### src/rtl/iob_eth_mii_loopback.sv
// MII/GMII loopback channel model: TX beats are replayed on RX through a DELAY-stage
// register line, with frame drop, single-beat error injection and saturating statistics.
module iob_eth_mii_loopback #(
    parameter int DATA_W = 4,
    parameter int DELAY  = 1,
    parameter int CNT_W  = 16
) (
    input  logic              clk_i,
    input  logic              arst_n_i,
    input  logic              en_i,
    input  logic [DATA_W-1:0] tx_d_i,
    input  logic              tx_en_i,
    input  logic              tx_er_i,
    input  logic              drop_i,
    input  logic              inj_en_i,
    input  logic [CNT_W-1:0]  inj_idx_i,
    input  logic [DATA_W-1:0] inj_mask_i,
    input  logic              inj_flag_i,
    output logic [DATA_W-1:0] rx_d_o,
    output logic              rx_dv_o,
    output logic              rx_er_o,
    output logic [CNT_W-1:0]  frame_cnt_o,
    output logic [CNT_W-1:0]  drop_cnt_o,
    output logic [CNT_W-1:0]  err_cnt_o
);
    typedef enum logic [1:0] {IDLE = 2'd0, PASS = 2'd1, DROP = 2'd2} state_t;

    localparam logic [CNT_W-1:0] CNT_MAX  = {CNT_W{1'b1}};
    localparam logic [CNT_W-1:0] CNT_ZERO = {CNT_W{1'b0}};

    function automatic logic [CNT_W-1:0] sat_inc(input logic [CNT_W-1:0] v);
        logic [CNT_W-1:0] r;
        if (v == CNT_MAX) begin
            r = v;
        end else begin
            r = v + CNT_W'(1'b1);
        end
        return r;
    endfunction

    state_t                         state_r, state_s;
    logic                           wait_low_r, drop_pend_r;
    logic                           inj_arm_r, inj_flag_r;
    logic [CNT_W-1:0]               inj_idx_r, beat_r;
    logic [DATA_W-1:0]              inj_mask_r;
    logic [CNT_W-1:0]               frame_cnt_r, drop_cnt_r, err_cnt_r;
    logic                           start_s, start_pass_s, start_drop_s, beat_act_s, hit_s;
    logic                           arm_s, flag_s;
    logic [CNT_W-1:0]               idx_s, tgt_s;
    logic [DATA_W-1:0]              mask_s, d0_s;
    logic                           dv0_s, er0_s;
    logic [DELAY-1:0][DATA_W+1:0]   pipe_r;

    // Frame-start qualification; the start beat uses the live injection inputs
    always_comb begin
        start_s      = (state_r == IDLE) && tx_en_i && !wait_low_r;
        start_pass_s = start_s && en_i && !drop_pend_r;
        start_drop_s = start_s && en_i && drop_pend_r;
        beat_act_s   = ((state_r == PASS) && tx_en_i) || start_pass_s;
        if (start_s) begin
            idx_s = CNT_ZERO;
        end else begin
            idx_s = beat_r;
        end
        if (start_pass_s) begin
            arm_s  = inj_en_i;
            tgt_s  = inj_idx_i;
            mask_s = inj_mask_i;
            flag_s = inj_flag_i;
        end else begin
            arm_s  = inj_arm_r;
            tgt_s  = inj_idx_r;
            mask_s = inj_mask_r;
            flag_s = inj_flag_r;
        end
        hit_s = beat_act_s && arm_s && (idx_s == tgt_s);
    end

    // FSM state register
    always_ff @(posedge clk_i or negedge arst_n_i) begin
        if (!arst_n_i) begin
            state_r <= IDLE;
        end else begin
            state_r <= state_s;
        end
    end

    // FSM next-state logic
    always_comb begin
        state_s = state_r;
        case (state_r)
            IDLE: begin
                if (start_pass_s) begin
                    state_s = PASS;
                end else if (start_drop_s) begin
                    state_s = DROP;
                end else begin
                    state_s = IDLE;
                end
            end
            PASS, DROP: begin
                if (!tx_en_i) begin
                    state_s = IDLE;
                end else begin
                    state_s = state_r;
                end
            end
            default: state_s = IDLE;
        endcase
    end

    // FSM output: stage-0 tuple entering the delay line
    always_comb begin
        d0_s  = {DATA_W{1'b0}};
        dv0_s = 1'b0;
        er0_s = 1'b0;
        if (beat_act_s) begin
            dv0_s = 1'b1;
            if (hit_s) begin
                d0_s  = tx_d_i ^ mask_s;
                er0_s = tx_er_i | flag_s;
            end else begin
                d0_s  = tx_d_i;
                er0_s = tx_er_i;
            end
        end else begin
            d0_s  = {DATA_W{1'b0}};
            dv0_s = 1'b0;
            er0_s = 1'b0;
        end
    end

    // Frame bookkeeping; wait_low_r blocks restarts until tx_en has been seen low
    always_ff @(posedge clk_i or negedge arst_n_i) begin
        if (!arst_n_i) begin
            wait_low_r  <= 1'b1;
            drop_pend_r <= 1'b0;
            beat_r      <= CNT_ZERO;
            inj_arm_r   <= 1'b0;
            inj_idx_r   <= CNT_ZERO;
            inj_mask_r  <= {DATA_W{1'b0}};
            inj_flag_r  <= 1'b0;
        end else begin
            if (!tx_en_i) begin
                wait_low_r <= 1'b0;
            end else if (start_s && !en_i) begin
                wait_low_r <= 1'b1;
            end
            drop_pend_r <= (drop_pend_r && !start_drop_s) || drop_i;
            if (tx_en_i) begin
                beat_r <= sat_inc(idx_s);
            end
            if (start_pass_s) begin
                inj_arm_r  <= inj_en_i && !hit_s;
                inj_idx_r  <= inj_idx_i;
                inj_mask_r <= inj_mask_i;
                inj_flag_r <= inj_flag_i;
            end else if (hit_s) begin
                inj_arm_r <= 1'b0;
            end
        end
    end

    // Saturating statistics counters
    always_ff @(posedge clk_i or negedge arst_n_i) begin
        if (!arst_n_i) begin
            frame_cnt_r <= CNT_ZERO;
            drop_cnt_r  <= CNT_ZERO;
            err_cnt_r   <= CNT_ZERO;
        end else begin
            if (start_pass_s) begin
                frame_cnt_r <= sat_inc(frame_cnt_r);
            end
            if (start_drop_s) begin
                drop_cnt_r <= sat_inc(drop_cnt_r);
            end
            if (hit_s) begin
                err_cnt_r <= sat_inc(err_cnt_r);
            end
        end
    end

    // Delay line; the last stage drives the RX pins directly
    always_ff @(posedge clk_i or negedge arst_n_i) begin
        if (!arst_n_i) begin
            for (int i = 0; i < DELAY; i++) begin
                pipe_r[i] <= {(DATA_W+2){1'b0}};
            end
        end else begin
            pipe_r[0] <= {dv0_s, er0_s, d0_s};
            for (int i = 1; i < DELAY; i++) begin
                pipe_r[i] <= pipe_r[i-1];
            end
        end
    end

    assign rx_dv_o     = pipe_r[DELAY-1][DATA_W+1];
    assign rx_er_o     = pipe_r[DELAY-1][DATA_W];
    assign rx_d_o      = pipe_r[DELAY-1][DATA_W-1:0];
    assign frame_cnt_o = frame_cnt_r;
    assign drop_cnt_o  = drop_cnt_r;
    assign err_cnt_o   = err_cnt_r;

endmodule

### config.mk
export PLATFORM = ihp-sg13g2
export DESIGN_NAME = iob_eth_mii_loopback
export DESIGN_NICKNAME = d
export VERILOG_FILES = /design/src/rtl/iob_eth_mii_loopback.sv
export SDC_FILE = /design/constraint.sdc
export NUM_CORES = 1
export LEC_CHECK = 0
export BUFFER_PORTS_ARGS = -buffer_cell sg13g2_buf_2
export CAP_MARGIN = 30
export CELL_PAD_IN_SITES_DETAIL_PLACEMENT = 0
export CELL_PAD_IN_SITES_GLOBAL_PLACEMENT = 1
export CORE_MARGIN = 20
export CORE_UTILIZATION = 30
export DETAILED_ROUTE_END_ITERATION = 12
export GPL_TIMING_DRIVEN = 1
export PLACE_DENSITY = 0.69
export SLEW_MARGIN = 40
export SYNTH_ARGS = -nofsm -noshare
export SYNTH_HDL_FRONTEND = slang
export SYNTH_SLANG_ARGS = --single-unit
### constraint.sdc
create_clock -name clk_i -period 2.5 [get_ports clk_i]
set_input_delay 0.375 -clock clk_i [delete_from_list [all_inputs] [get_ports clk_i]]
set_output_delay 0.375 -clock clk_i [all_outputs]
set_load 0.01 [all_outputs]
==> reports/results.ini, run 1 <==
[synth]
ys_warn_count = 1
syn_area_per_cell_um2 = 17.9
synth_cell_types = 32
syn_inst = 495
syn_area_um2 = 8840
seq_area_frac_synth_pct = 53.2
synth_ff_type = dfrbpq_1
synth-seq-cells = 96
syn_nets = 527

[worst_hold_path]
holdPathEnd = drop_pend_r$_DFF_PN0_
min_path_cells = 2
min_path_type = in -> reg
min_from = drop_i

[placed_design]
io_buffers = 85
hpwlAfterDp_um = 14500
place_congestion = 0.527
placed_area_um2 = 9680
post-place-cells = 594
pre_cts_ws_ns = 0.350

[setup_path]
critPathRequiredTime_ns = 2.68
end_kind = flop
reg2reg_depth = 8
reg2reg_slack_ns = 0.59
timing.rr.end = err_cnt_o[11]$_DFFE_PN0P_
critPathLaunchType = flop
path_class = reg -> reg
critical_path.max_fanout = 8
arrival_ns = 2.09
reg2reg_from = drop_pend_r$_DFF_PN0_

[outcome]
status = finished with violations
violations = max-fanout violations

[timing]
skew_ns = 0.0162
fmax_ghz = 0.524
max_slew_margin_pct = 81.8
finalCriticalPeriod_ns = 1.91
fin_setup_tns_ns = 0
drv_fanout = 1
maxSlewViolCount = 0
final-hold-violation-count = 0
setup_viol = 0
rsz0062_at_grt = false
timing.final.crit_share_pct = 76.4
worst_pin_slew_ns = 0.455
timing.final.ws_setup_ns = 0.590

[grt]
antenna_found_initial = 0
overflow = 0
grt_pass1_wl_um = 28300
globalRouteTotalUtil_pct = 5.63
grt_pass1_vias = 4066
grt_max_degree = 17

[drt]
wirelength_um = 18200
wl_metal4_um = 489
drc = 0
dr.pass1.iters = 4
via_count = 3905
wirelength_metal2_um = 9380
vias_per_cell = 6.39
avgRoutedWirePerCell_um = 29.9
antenna_left = 0
initialDrtViolationCount = 163
wl_metal3_um = 8350

[cells_and_area]
nets = 645
finalInstanceArea_um2 = 10400
fin_cells = 611
areaGrowthSynthToFinish_pct = 17.9
diodes = 0
layout-drive-gt1-share_pct = 18.3

[floorplanning]
die_height_um = 212
placementRows = 44
die-area_um2 = 44800
ios = 86
start_util_pct = 31.0
die_w_um = 212
tap-cell-count = 0
core-area_um2 = 28500

[power_and_ir_drop]
p_leak_uw = 1.18
ir_worst_vdd_mv = 5.37
power.density_nw_per_um2 = 424
p_total_uw = 4420

[clocking]
clk_latency_ns = 0.31
clk_path_buf_depth = 2
cts_tree = done
postCtsHoldBufs = 0
cts_sinks = 96
cts_root_buf = buf_8
htreeDepth = 4
cts_setup_buffers = 0
cts_resized = 0
clkTransAtPathRegs_ns = 0.03
numCtsBuffers = 17

[job]
cap_violations = 0

==> routing by layer <==
layer   up-vias  part of all wire (%)  GRT usage, %
Metal1     2044                     -             -
Metal4        3                   2.7         0.208
Metal5        -                  0.14             0
Metal3       73                    46          9.14
Metal2     1785                    51          13.7
==> flip-flops by register name, indices dropped and copies added, names as in the netlist <==
register and count:
drop_cnt_o 16, frame_cnt_o 16, inj_flag_r 1, state_r 2, pipe_r 6, err_cnt_o 16
drop_pend_r 1, inj_mask_r 4, beat_r 16, wait_low_r 1, inj_arm_r 1, inj_idx_r 16
==> power by group <==
group          internal [uW]  total, uW  switching (uW)
registers               2380       2530             146
logic                    238        491             253
clock network            958       1400             444
==> critical path: stages (launching register included) <==
cell	delay (ns)
dfrbpq_1	0.21
nand2b_1	0.27
nor3_1	0.31
mux2_1	0.23
o21ai_1	0.12
buf_1	0.16
nand2_2	0.18
nor4_2	0.18
xor2_1	0.12
==> Yosys cell counts (8+ instances only) <==
| master | count | area share [%] |
|---|---|---|
| a21o_1 | 8 | 1.1 |
| a21oi_1 | 25 | 2.6 |
| and2_1 | 8 | 0.82 |
| and4_1 | 8 | 1.3 |
| buf_1 | 16 | 1.3 |
| dfrbpq_1 | 96 | 53 |
| inv_1 | 40 | 2.5 |
| mux2_1 | 24 | 4.9 |
| nand2_1 | 36 | 3.0 |
| nand2b_1 | 9 | 0.92 |
| nand3_1 | 21 | 2.2 |
| nand4_1 | 30 | 3.7 |
| nor2_1 | 15 | 1.2 |
| nor3_1 | 24 | 2.5 |
| o21ai_1 | 40 | 4.1 |
| xnor2_1 | 32 | 5.3 |
| xor2_1 | 14 | 2.3 |
==> placed cells by master (no fill, tap or decap), types with 14 or more instances in the layout <==
cell	count
o21ai_1	40
mux2_1	24
xor2_1	14
nand2_1	36
buf_2	86
inv_1	40
nor2_1	15
a21oi_1	25
buf_16	16
dfrbpq_1	96
buf_1	35
nand4_1	30
nor3_1	24
nand3_1	21
xnor2_1	32
==> area by class of cell <==
cell class	count	area, um^2
fill	1811	18100
clock buffer	17	749
inverter	40	218
multi-input combinational	337	3720
sequential	96	4700
timing repair buffer	121	1030
==> metrics by stage <==
stage,hold WS [ns],util (%)
final,0.224,36.6
after global routing,0.154,36.6
after CTS,0.214,36.6
after detailed placement,0.282,34.0
after global placement,0.280,34.0
after floorplan,0.276,-
==> worst max-delay path by stage <==
stage	from	to	slack (ns)	cells after the start
after floorplan	en_i	err_cnt_o[14]$_DFFE_PN0P_	0.75	9
after global placement	en_i	err_cnt_o[3]$_DFFE_PN0P_	0.47	9
after detailed placement	en_i	err_cnt_o[11]$_DFFE_PN0P_	0.35	9
after CTS	drop_pend_r$_DFF_PN0_	err_cnt_o[11]$_DFFE_PN0P_	0.59	8
after global routing	drop_pend_r$_DFF_PN0_	err_cnt_o[10]$_DFFE_PN0P_	0.36	8
final	drop_pend_r$_DFF_PN0_	err_cnt_o[11]$_DFFE_PN0P_	0.59	8
==> cells by family after synthesis <==
group | count (synthesis) | share of synthesized area, %
muxes | 24 | 4.92
AOI/OAI and AO/OA | 85 | 9.58
xor gates and xnor gates | 46 | 7.55
buffers and inverters | 62 | 4.72
and+or+nand+nor | 182 | 20.0
DFF | 96 | 53.2
Power figures use the tool's default switching activity.
==> run 2, diff against run 1 <==
--- a/config.mk
+++ b/config.mk
@@ -13,7 +13,7 @@
 export CORE_UTILIZATION = 30
 export DETAILED_ROUTE_END_ITERATION = 12
 export GPL_TIMING_DRIVEN = 1
-export PLACE_DENSITY = 0.69
+export PLACE_DENSITY = 0.71
 export SLEW_MARGIN = 40
 export SYNTH_ARGS = -nofsm -noshare
 export SYNTH_HDL_FRONTEND = slang
==> constraint.sdc (replaced) <==
create_clock -name clk_i -period 1.7 [get_ports clk_i]
set_input_delay 0.255 -clock clk_i [delete_from_list [all_inputs] [get_ports clk_i]]
set_output_delay 0.255 -clock clk_i [all_outputs]
set_load 0.01 [all_outputs]
==> reports/results.ini, run 2 (synthesized netlist as in run 1, its figures left out) <==
[outcome]
status = finished with violations  ; unchanged
violations = max-fanout violations  ; unchanged

[placed_design]
post-place-cells = 618  ; was 594
pre_cts_ws_ns = -0.0675  ; was 0.350 ns
hpwlAfterDp_um = 15100  ; was 14500 um
placed_area_um2 = 9870  ; was 9680 um^2
place_congestion = 0.536  ; was 0.527
io_buffers = 85  ; unchanged

[setup_path]
cp_slowest_cell = dfrbpq_1  ; was nor3_1
cpPeakStageDelay_ns = 0.22  ; was 0.31 ns
crit_chain = nor2b_2 -> nand3_1 -> buf_1 -> buf_1 -> buf_1 -> buf_1 -> buf_1 -> buf_1 -> buf_1 -> buf_1 -> buf_1 -> buf_1 -> buf_1 -> buf_1 -> nand2_1 -> a22oi_1  ; was nand2b_1 -> nor3_1 -> mux2_1 -> o21ai_1 -> buf_1 -> nand2_2 -> nor4_2 -> xor2_1
path_class = reg -> reg  ; unchanged
critPathRequiredTime_ns = 1.88  ; was 2.68 ns
cpMostUsedCell = buf_1
critical_path.max_fanout = 4  ; was 8
reg2reg_from = wait_low_r$_DFFE_PN1P_  ; was drop_pend_r$_DFF_PN0_
startpoint = wait_low_r$_DFFE_PN1P_  ; was drop_pend_r$_DFF_PN0_
arrival_ns = 1.83  ; was 2.09 ns
critPathLaunchType = flop  ; unchanged
end_kind = flop  ; unchanged

[timing]
fin_setup_tns_ns = 0  ; unchanged
drv_fanout = 1  ; unchanged
rsz0062_at_grt = true  ; was false
setup_viol = 0  ; unchanged
finalCriticalPeriod_ns = 1.65  ; was 1.91 ns
max_slew_margin_pct = 88.3  ; was 81.8%
fin_hold_ws_ns = 0.129  ; was 0.224 ns
fmax_ghz = 0.607  ; was 0.524 GHz
timing.final.crit_share_pct = 97.0  ; was 76.4%
final-hold-violation-count = 0  ; unchanged
timing.final.ws_setup_ns = 0.0514  ; was 0.590 ns
worst_pin_slew_ns = 0.294  ; was 0.455 ns
skew_ns = 0.00559  ; was 0.0162 ns
maxSlewViolCount = 0  ; unchanged

[clocking]
cts_root_buf = buf_8  ; unchanged
clkTransAtPathRegs_ns = 0.03  ; about the same
cts_sinks = 96  ; unchanged
cts_tree = done  ; unchanged
numCtsBuffers = 17  ; unchanged
htreeDepth = 4  ; unchanged
clk_latency_ns = 0.30  ; was 0.31 ns
postCtsHoldBufs = 0  ; unchanged
clk_path_buf_depth = 2  ; unchanged

[floorplanning]
tap-cell-count = 0  ; unchanged
die_w_um = 212  ; unchanged
die-area_um2 = 44800  ; unchanged
ios = 86  ; unchanged
core-area_um2 = 28500  ; unchanged
die_height_um = 212  ; unchanged
placementRows = 44  ; unchanged
start_util_pct = 31.0  ; unchanged

[cells_and_area]
fill_cells = 1781  ; was 1811
most-common-layout-cells = dfrbpq_1, buf_2, buf_1, inv_1, o21ai_1  ; was dfrbpq_1, buf_2, inv_1, o21ai_1, nand2_1
layout-drive-gt1-share_pct = 19.9  ; was 18.3%
nets = 688  ; was 645
fin_cells = 654  ; was 611
areaGrowthSynthToFinish_pct = 22.4  ; was 17.9%
finalInstanceArea_um2 = 10800  ; was 10400 um^2
final_common_cell = dfrbpq_1  ; unchanged
diodes = 0  ; unchanged

[grt]
grt_pass1_vias = 4220  ; was 4066
grt_max_degree = 17  ; unchanged
grt_pass1_wl_um = 29100  ; was 28300 um
antenna_found_initial = 0  ; unchanged
globalRouteTotalUtil_pct = 5.73  ; was 5.63%
overflow = 0  ; unchanged

[drt]
wirelength_um = 19300  ; was 18200 um
dr.pass1.iters = 4  ; unchanged
antenna_left = 0  ; unchanged
drc = 0  ; unchanged
avgRoutedWirePerCell_um = 29.5  ; was 29.9 um
initialDrtViolationCount = 215  ; was 163
vias_per_cell = 6.41  ; was 6.39
via_count = 4194  ; was 3905

[worst_hold_path]
min_path_type = in -> reg  ; unchanged
min_from = drop_i  ; unchanged

[power_and_ir_drop]
p_leak_uw = 1.17  ; was 1.18 uW
power.density_nw_per_um2 = 609  ; was 424 nW/um^2
ir_worst_vdd_mv = 7.00  ; was 5.37 mV

[job]
cap_violations = 0  ; unchanged

run 2: changes by cell type in the layout (fill, tap and decap cells not counted), moves of 2 or more:
| cell | change |
|---|---|
| buf_1 | +32 |
| buf_8 | +2 |
| buf_4 | +2 |
| buf_2 | +7 |
run 2: through the flow:
stage | total power (uW) | util, %
detailed placement | 4500 | 34.6
global placement | 4480 | 34.6
floorplan | 4160 | -
global route | 6820 | 38.0
CTS | 6590 | 37.2
finish | 6590 | 38.0
run 2: timing repair:
action	CTS	global route
setup endpoints to repair	0	29
setup buffers	0	19
resized for setup	0	13
run 2: report_power, final:
group	switching [uW]	total, uW	internal [uW]
logic	398	791	393
registers	220	3720	3500
clock network	667	2080	1410
total	1280	6590	5300
run 2: area by class of cell:
type | count | area [um^2] | area share (%)
Clock buffer | 17 | 749 | 6.92
Inverter | 40 | 218 | 2.01
Multi-Input combinational cell | 337 | 3750 | 34.6
Sequential cell | 96 | 4700 | 43.5
Timing Repair Buffer | 164 | 1410 | 13.0
run 2: final timing paths:
kind,to,slack [ns],cells after the start
setup reg to reg,inj_arm_r$_DFFE_PN0P_,0.05,16
min in group asynchronous,frame_cnt_o[9]$_DFFE_PN0P_,0.17,1
hold / removal,drop_pend_r$_DFF_PN0_,0.13,2
hold reg to reg,frame_cnt_o[5]$_DFFE_PN0P_,0.29,1
setup / recovery,inj_arm_r$_DFFE_PN0P_,0.05,16
max in group asynchronous,drop_cnt_o[12]$_DFFE_PN0P_,1.01,3
run 2: worst max-delay path: cells and delay by family, from the launching register on:
family,cells,cell delay (ns)
simple gates,3,0.40
buf+inv,12,0.87
flops,1,0.22
compound gates,1,0.05
run 2: per-layer routing:
metal	wire, um	track usage [%]	vias up
Metal1	-	-	2136
Metal2	9900	13.9	1921
Metal3	8670	9.52	135
Metal4	689	0.0198	2
Metal5	7	0	-
==> run 3, diff against run 2 <==
--- a/config.mk
+++ b/config.mk
@@ -13,7 +13,7 @@
 export CORE_UTILIZATION = 30
 export DETAILED_ROUTE_END_ITERATION = 12
 export GPL_TIMING_DRIVEN = 1
-export PLACE_DENSITY = 0.71
+export PLACE_DENSITY = 0.69
 export SLEW_MARGIN = 40
 export SYNTH_ARGS = -nofsm -noshare
 export SYNTH_HDL_FRONTEND = slang
==> constraint.sdc (replaced) <==
create_clock -name clk_i -period 1.58 [get_ports clk_i]
set_input_delay 0.237 -clock clk_i [delete_from_list [all_inputs] [get_ports clk_i]]
set_output_delay 0.237 -clock clk_i [all_outputs]
set_load 0.01 [all_outputs]
==> reports/results.ini, run 3 (synthesized netlist as in run 1, its figures left out) <==
[outcome]
status = finished with violations  ; unchanged
violations = max-fanout violations, negative setup slack  ; was max-fanout violations

[power_and_ir_drop]
p_total_uw = 7160  ; was 6590 uW
p_int_uw = 5770  ; was 5300 uW
power.switching_uw = 1390  ; was 1280 uW
power.density_nw_per_um2 = 634  ; was 609 nW/um^2
seqPwrFrac_pct = 55.7  ; was 56.5%
swShare_pct = 19.5  ; about the same
ir_worst_vdd_mv = 12.4  ; was 7.00 mV
p_comb_share_pct = 13.1  ; was 12.0%
clkPwrFrac_pct = 31.2  ; was 31.5%
p_leak_uw = 1.14  ; was 1.17 uW

[cells_and_area]
ff_latch_area_um2 = 4710  ; was 4700 um^2
diodes = 0  ; unchanged
fill_cells = 1793  ; was 1781
layout-drive-gt1-share_pct = 22.0  ; was 19.9%
areaGrowthSynthToFinish_pct = 27.7  ; was 22.4%
nets = 734  ; was 688
multi_input_area_um2 = 3790  ; was 3750 um^2
most-common-layout-cells = buf_2, buf_1, dfrbpq_1, inv_1, o21ai_1  ; was dfrbpq_1, buf_2, buf_1, inv_1, o21ai_1
final_common_cell = buf_2  ; was dfrbpq_1

[timing]
timing.final.ws_setup_ns = -0.00743  ; was 0.0514 ns
fin_setup_tns_ns = -0.00743  ; was 0 ns
max_slew_margin_pct = 89.4  ; was 88.3%
finalCriticalPeriod_ns = 1.59  ; was 1.65 ns
timing.final.crit_share_pct = 100  ; was 97.0%
setup_viol = 1  ; was 0
final-hold-violation-count = 0  ; unchanged
rsz0062_at_grt = true  ; unchanged
skew_ns = 0.0116  ; was 0.00559 ns
maxSlewViolCount = 0  ; unchanged
drv_fanout = 1  ; unchanged
fmax_ghz = 0.630  ; was 0.607 GHz
worst_pin_slew_ns = 0.265  ; was 0.294 ns

[grt]
globalRouteTotalUtil_pct = 5.76  ; was 5.73%
grt_pass1_vias = 4347  ; was 4220
overflow = 0  ; unchanged
grt_pass1_wl_um = 29400  ; was 29100 um
antenna_found_initial = 0  ; unchanged
grt_max_degree = 17  ; unchanged

[placed_design]
io_buffers = 85  ; unchanged
place_congestion = 0.536  ; about the same
hpwlAfterDp_um = 15100  ; about the same

[setup_path]
reg2reg_slack_ns = -0.007  ; was 0.05 ns
timing.rr.end = err_cnt_o[1]$_DFFE_PN0P_  ; was inj_arm_r$_DFFE_PN0P_
critPathTopFamily = simple AND/OR/NAND/NOR gates  ; was buffers and inverters
cpMostUsedCell = buf_8  ; was buf_1
critPathLaunchType = flop  ; unchanged
critPathRequiredTime_ns = 1.76  ; was 1.88 ns
reg2reg_from = state_r[1]$_DFFE_PN0P_  ; was wait_low_r$_DFFE_PN1P_
end_kind = flop  ; unchanged
crit_chain = nand2b_2 -> nor2_2 -> buf_8 -> a21oi_1 -> o21ai_1 -> buf_1 -> and4_2 -> buf_8 -> nand4_1 -> xnor2_1  ; was nor2b_2 -> nand3_1 -> buf_1 -> buf_1 -> buf_1 -> buf_1 -> buf_1 -> buf_1 -> buf_1 -> buf_1 -> buf_1 -> buf_1 -> buf_1 -> buf_1 -> nand2_1 -> a22oi_1
path_class = reg -> reg  ; unchanged
cp_slowest_cell = and4_2  ; was dfrbpq_1
critical_path.max_fanout = 5  ; was 4
reg2reg_depth = 10  ; was 16
arrival_ns = 1.77  ; was 1.83 ns
cpPeakStageDelay_ns = 0.23  ; was 0.22 ns
crit_buf_inv = 3  ; was 12

[drt]
vias_per_cell = 6.00  ; was 6.41
wirelength_metal2_um = 10200  ; was 9900 um
avgRoutedWirePerCell_um = 27.4  ; was 29.5 um
via_count = 4201  ; was 4194
wl_metal4_um = 386  ; was 689 um
antenna_left = 0  ; unchanged
initialDrtViolationCount = 221  ; was 215
drc = 0  ; unchanged
wirelength_um = 19200  ; was 19300 um
wl_metal3_um = 8630  ; was 8670 um
dr.pass1.iters = 4  ; unchanged

[floorplanning]
placementRows = 44  ; unchanged
die_w_um = 212  ; unchanged
die_height_um = 212  ; unchanged
start_util_pct = 31.0  ; unchanged
die-area_um2 = 44800  ; unchanged
tap-cell-count = 0  ; unchanged
ios = 86  ; unchanged
core-area_um2 = 28500  ; unchanged

[clocking]
clkTransAtPathRegs_ns = 0.03  ; about the same
cts_root_buf = buf_8  ; unchanged
cts_sinks = 96  ; unchanged
numCtsBuffers = 17  ; unchanged
clk_path_buf_depth = 2  ; unchanged
htreeDepth = 4  ; unchanged
cts_tree = done  ; unchanged
clk_latency_ns = 0.31  ; was 0.30 ns

[job]
cap_violations = 0  ; unchanged

[worst_hold_path]
min_from = tx_er_i  ; was drop_i
holdPathEnd = pipe_r[4]$_DFF_PN0_  ; was drop_pend_r$_DFF_PN0_
min_path_type = in -> reg  ; unchanged
min_path_cells = 3  ; was 2

run 3: power groups by stage:
stage	logic [uW]	registers, uW	clock network, uW
floorplan	508	3970	0
global placement	855	4010	0
detailed placement	859	4020	0
CTS	880	3990	2280
global route	1040	4030	2370
finish	936	3990	2230
run 3: cell type report:
cell class                 instances  area share (%)
clock buffer                      17            6.63
inverter                          40            1.93
multi-input combinational        337            33.5
sequential                        96            41.7
timing repair buffer             210            16.3
run 3: per-stage QoR:
step	cell area, um^2	hold slack [ns]	worst slack (ns)	instances	utilization, %
after floorplan	8850	0.276	0.00432	495	-
after global placement	10200	0.283	-0.0921	653	35.7
after detailed placement	10200	0.284	-0.140	653	35.7
after CTS	11000	0.0968	0.00280	680	38.6
after global routing	11300	0.0672	-0.0877	700	39.6
final	11300	0.109	-0.00743	700	39.6
run 3: how the worst max path moves through the flow:
| stage | from | cells after the start | slack [ns] | end |
|---|---|---|---|---|
| detailed placement | en_i | 11 | -0.14 | err_cnt_o[11]$_DFFE_PN0P_ |
| global route | drop_pend_r$_DFF_PN0_ | 10 | -0.09 | err_cnt_o[1]$_DFFE_PN0P_ |
| finish | state_r[1]$_DFFE_PN0P_ | 10 | -0.007 | err_cnt_o[1]$_DFFE_PN0P_ |
| floorplan | tx_en_i | 8 | 0.004 | err_cnt_o[14]$_DFFE_PN0P_ |
| CTS | drop_pend_r$_DFF_PN0_ | 10 | 0.003 | err_cnt_o[11]$_DFFE_PN0P_ |
| global placement | en_i | 11 | -0.09 | err_cnt_o[11]$_DFFE_PN0P_ |
run 3: timing repair:
action / 4_1_cts / 5_1_grt
gates resized for setup: 5 / 23
endpoints found under the setup margin: 12 / 35
setup buffers: 10 / 20
hold buffers: 0 / 0
endpoints found under the hold margin: 0 / 0
pin swaps: 6 / 23
run 3: worst reg2reg max path: cells and delay by family, from the launching register on:
family	cells	stage delay (ns)
buffers and inverters	3	0.31
AO/OA/AOI/OAI	2	0.22
AND/OR/NAND/NOR	4	0.63
XOR/XNOR	1	0.12
flip-flops	1	0.21
run 3: metal layers:
metal | share of wire (%) | vias to the layer above | global-route usage, %
Metal2 | 53 | 1906 | 14.1
Metal4 | 2.0 | 2 | 0.0891
Metal5 | 0.12 | - | 0
Metal1 | - | 2231 | -
Metal3 | 45 | 62 | 9.37
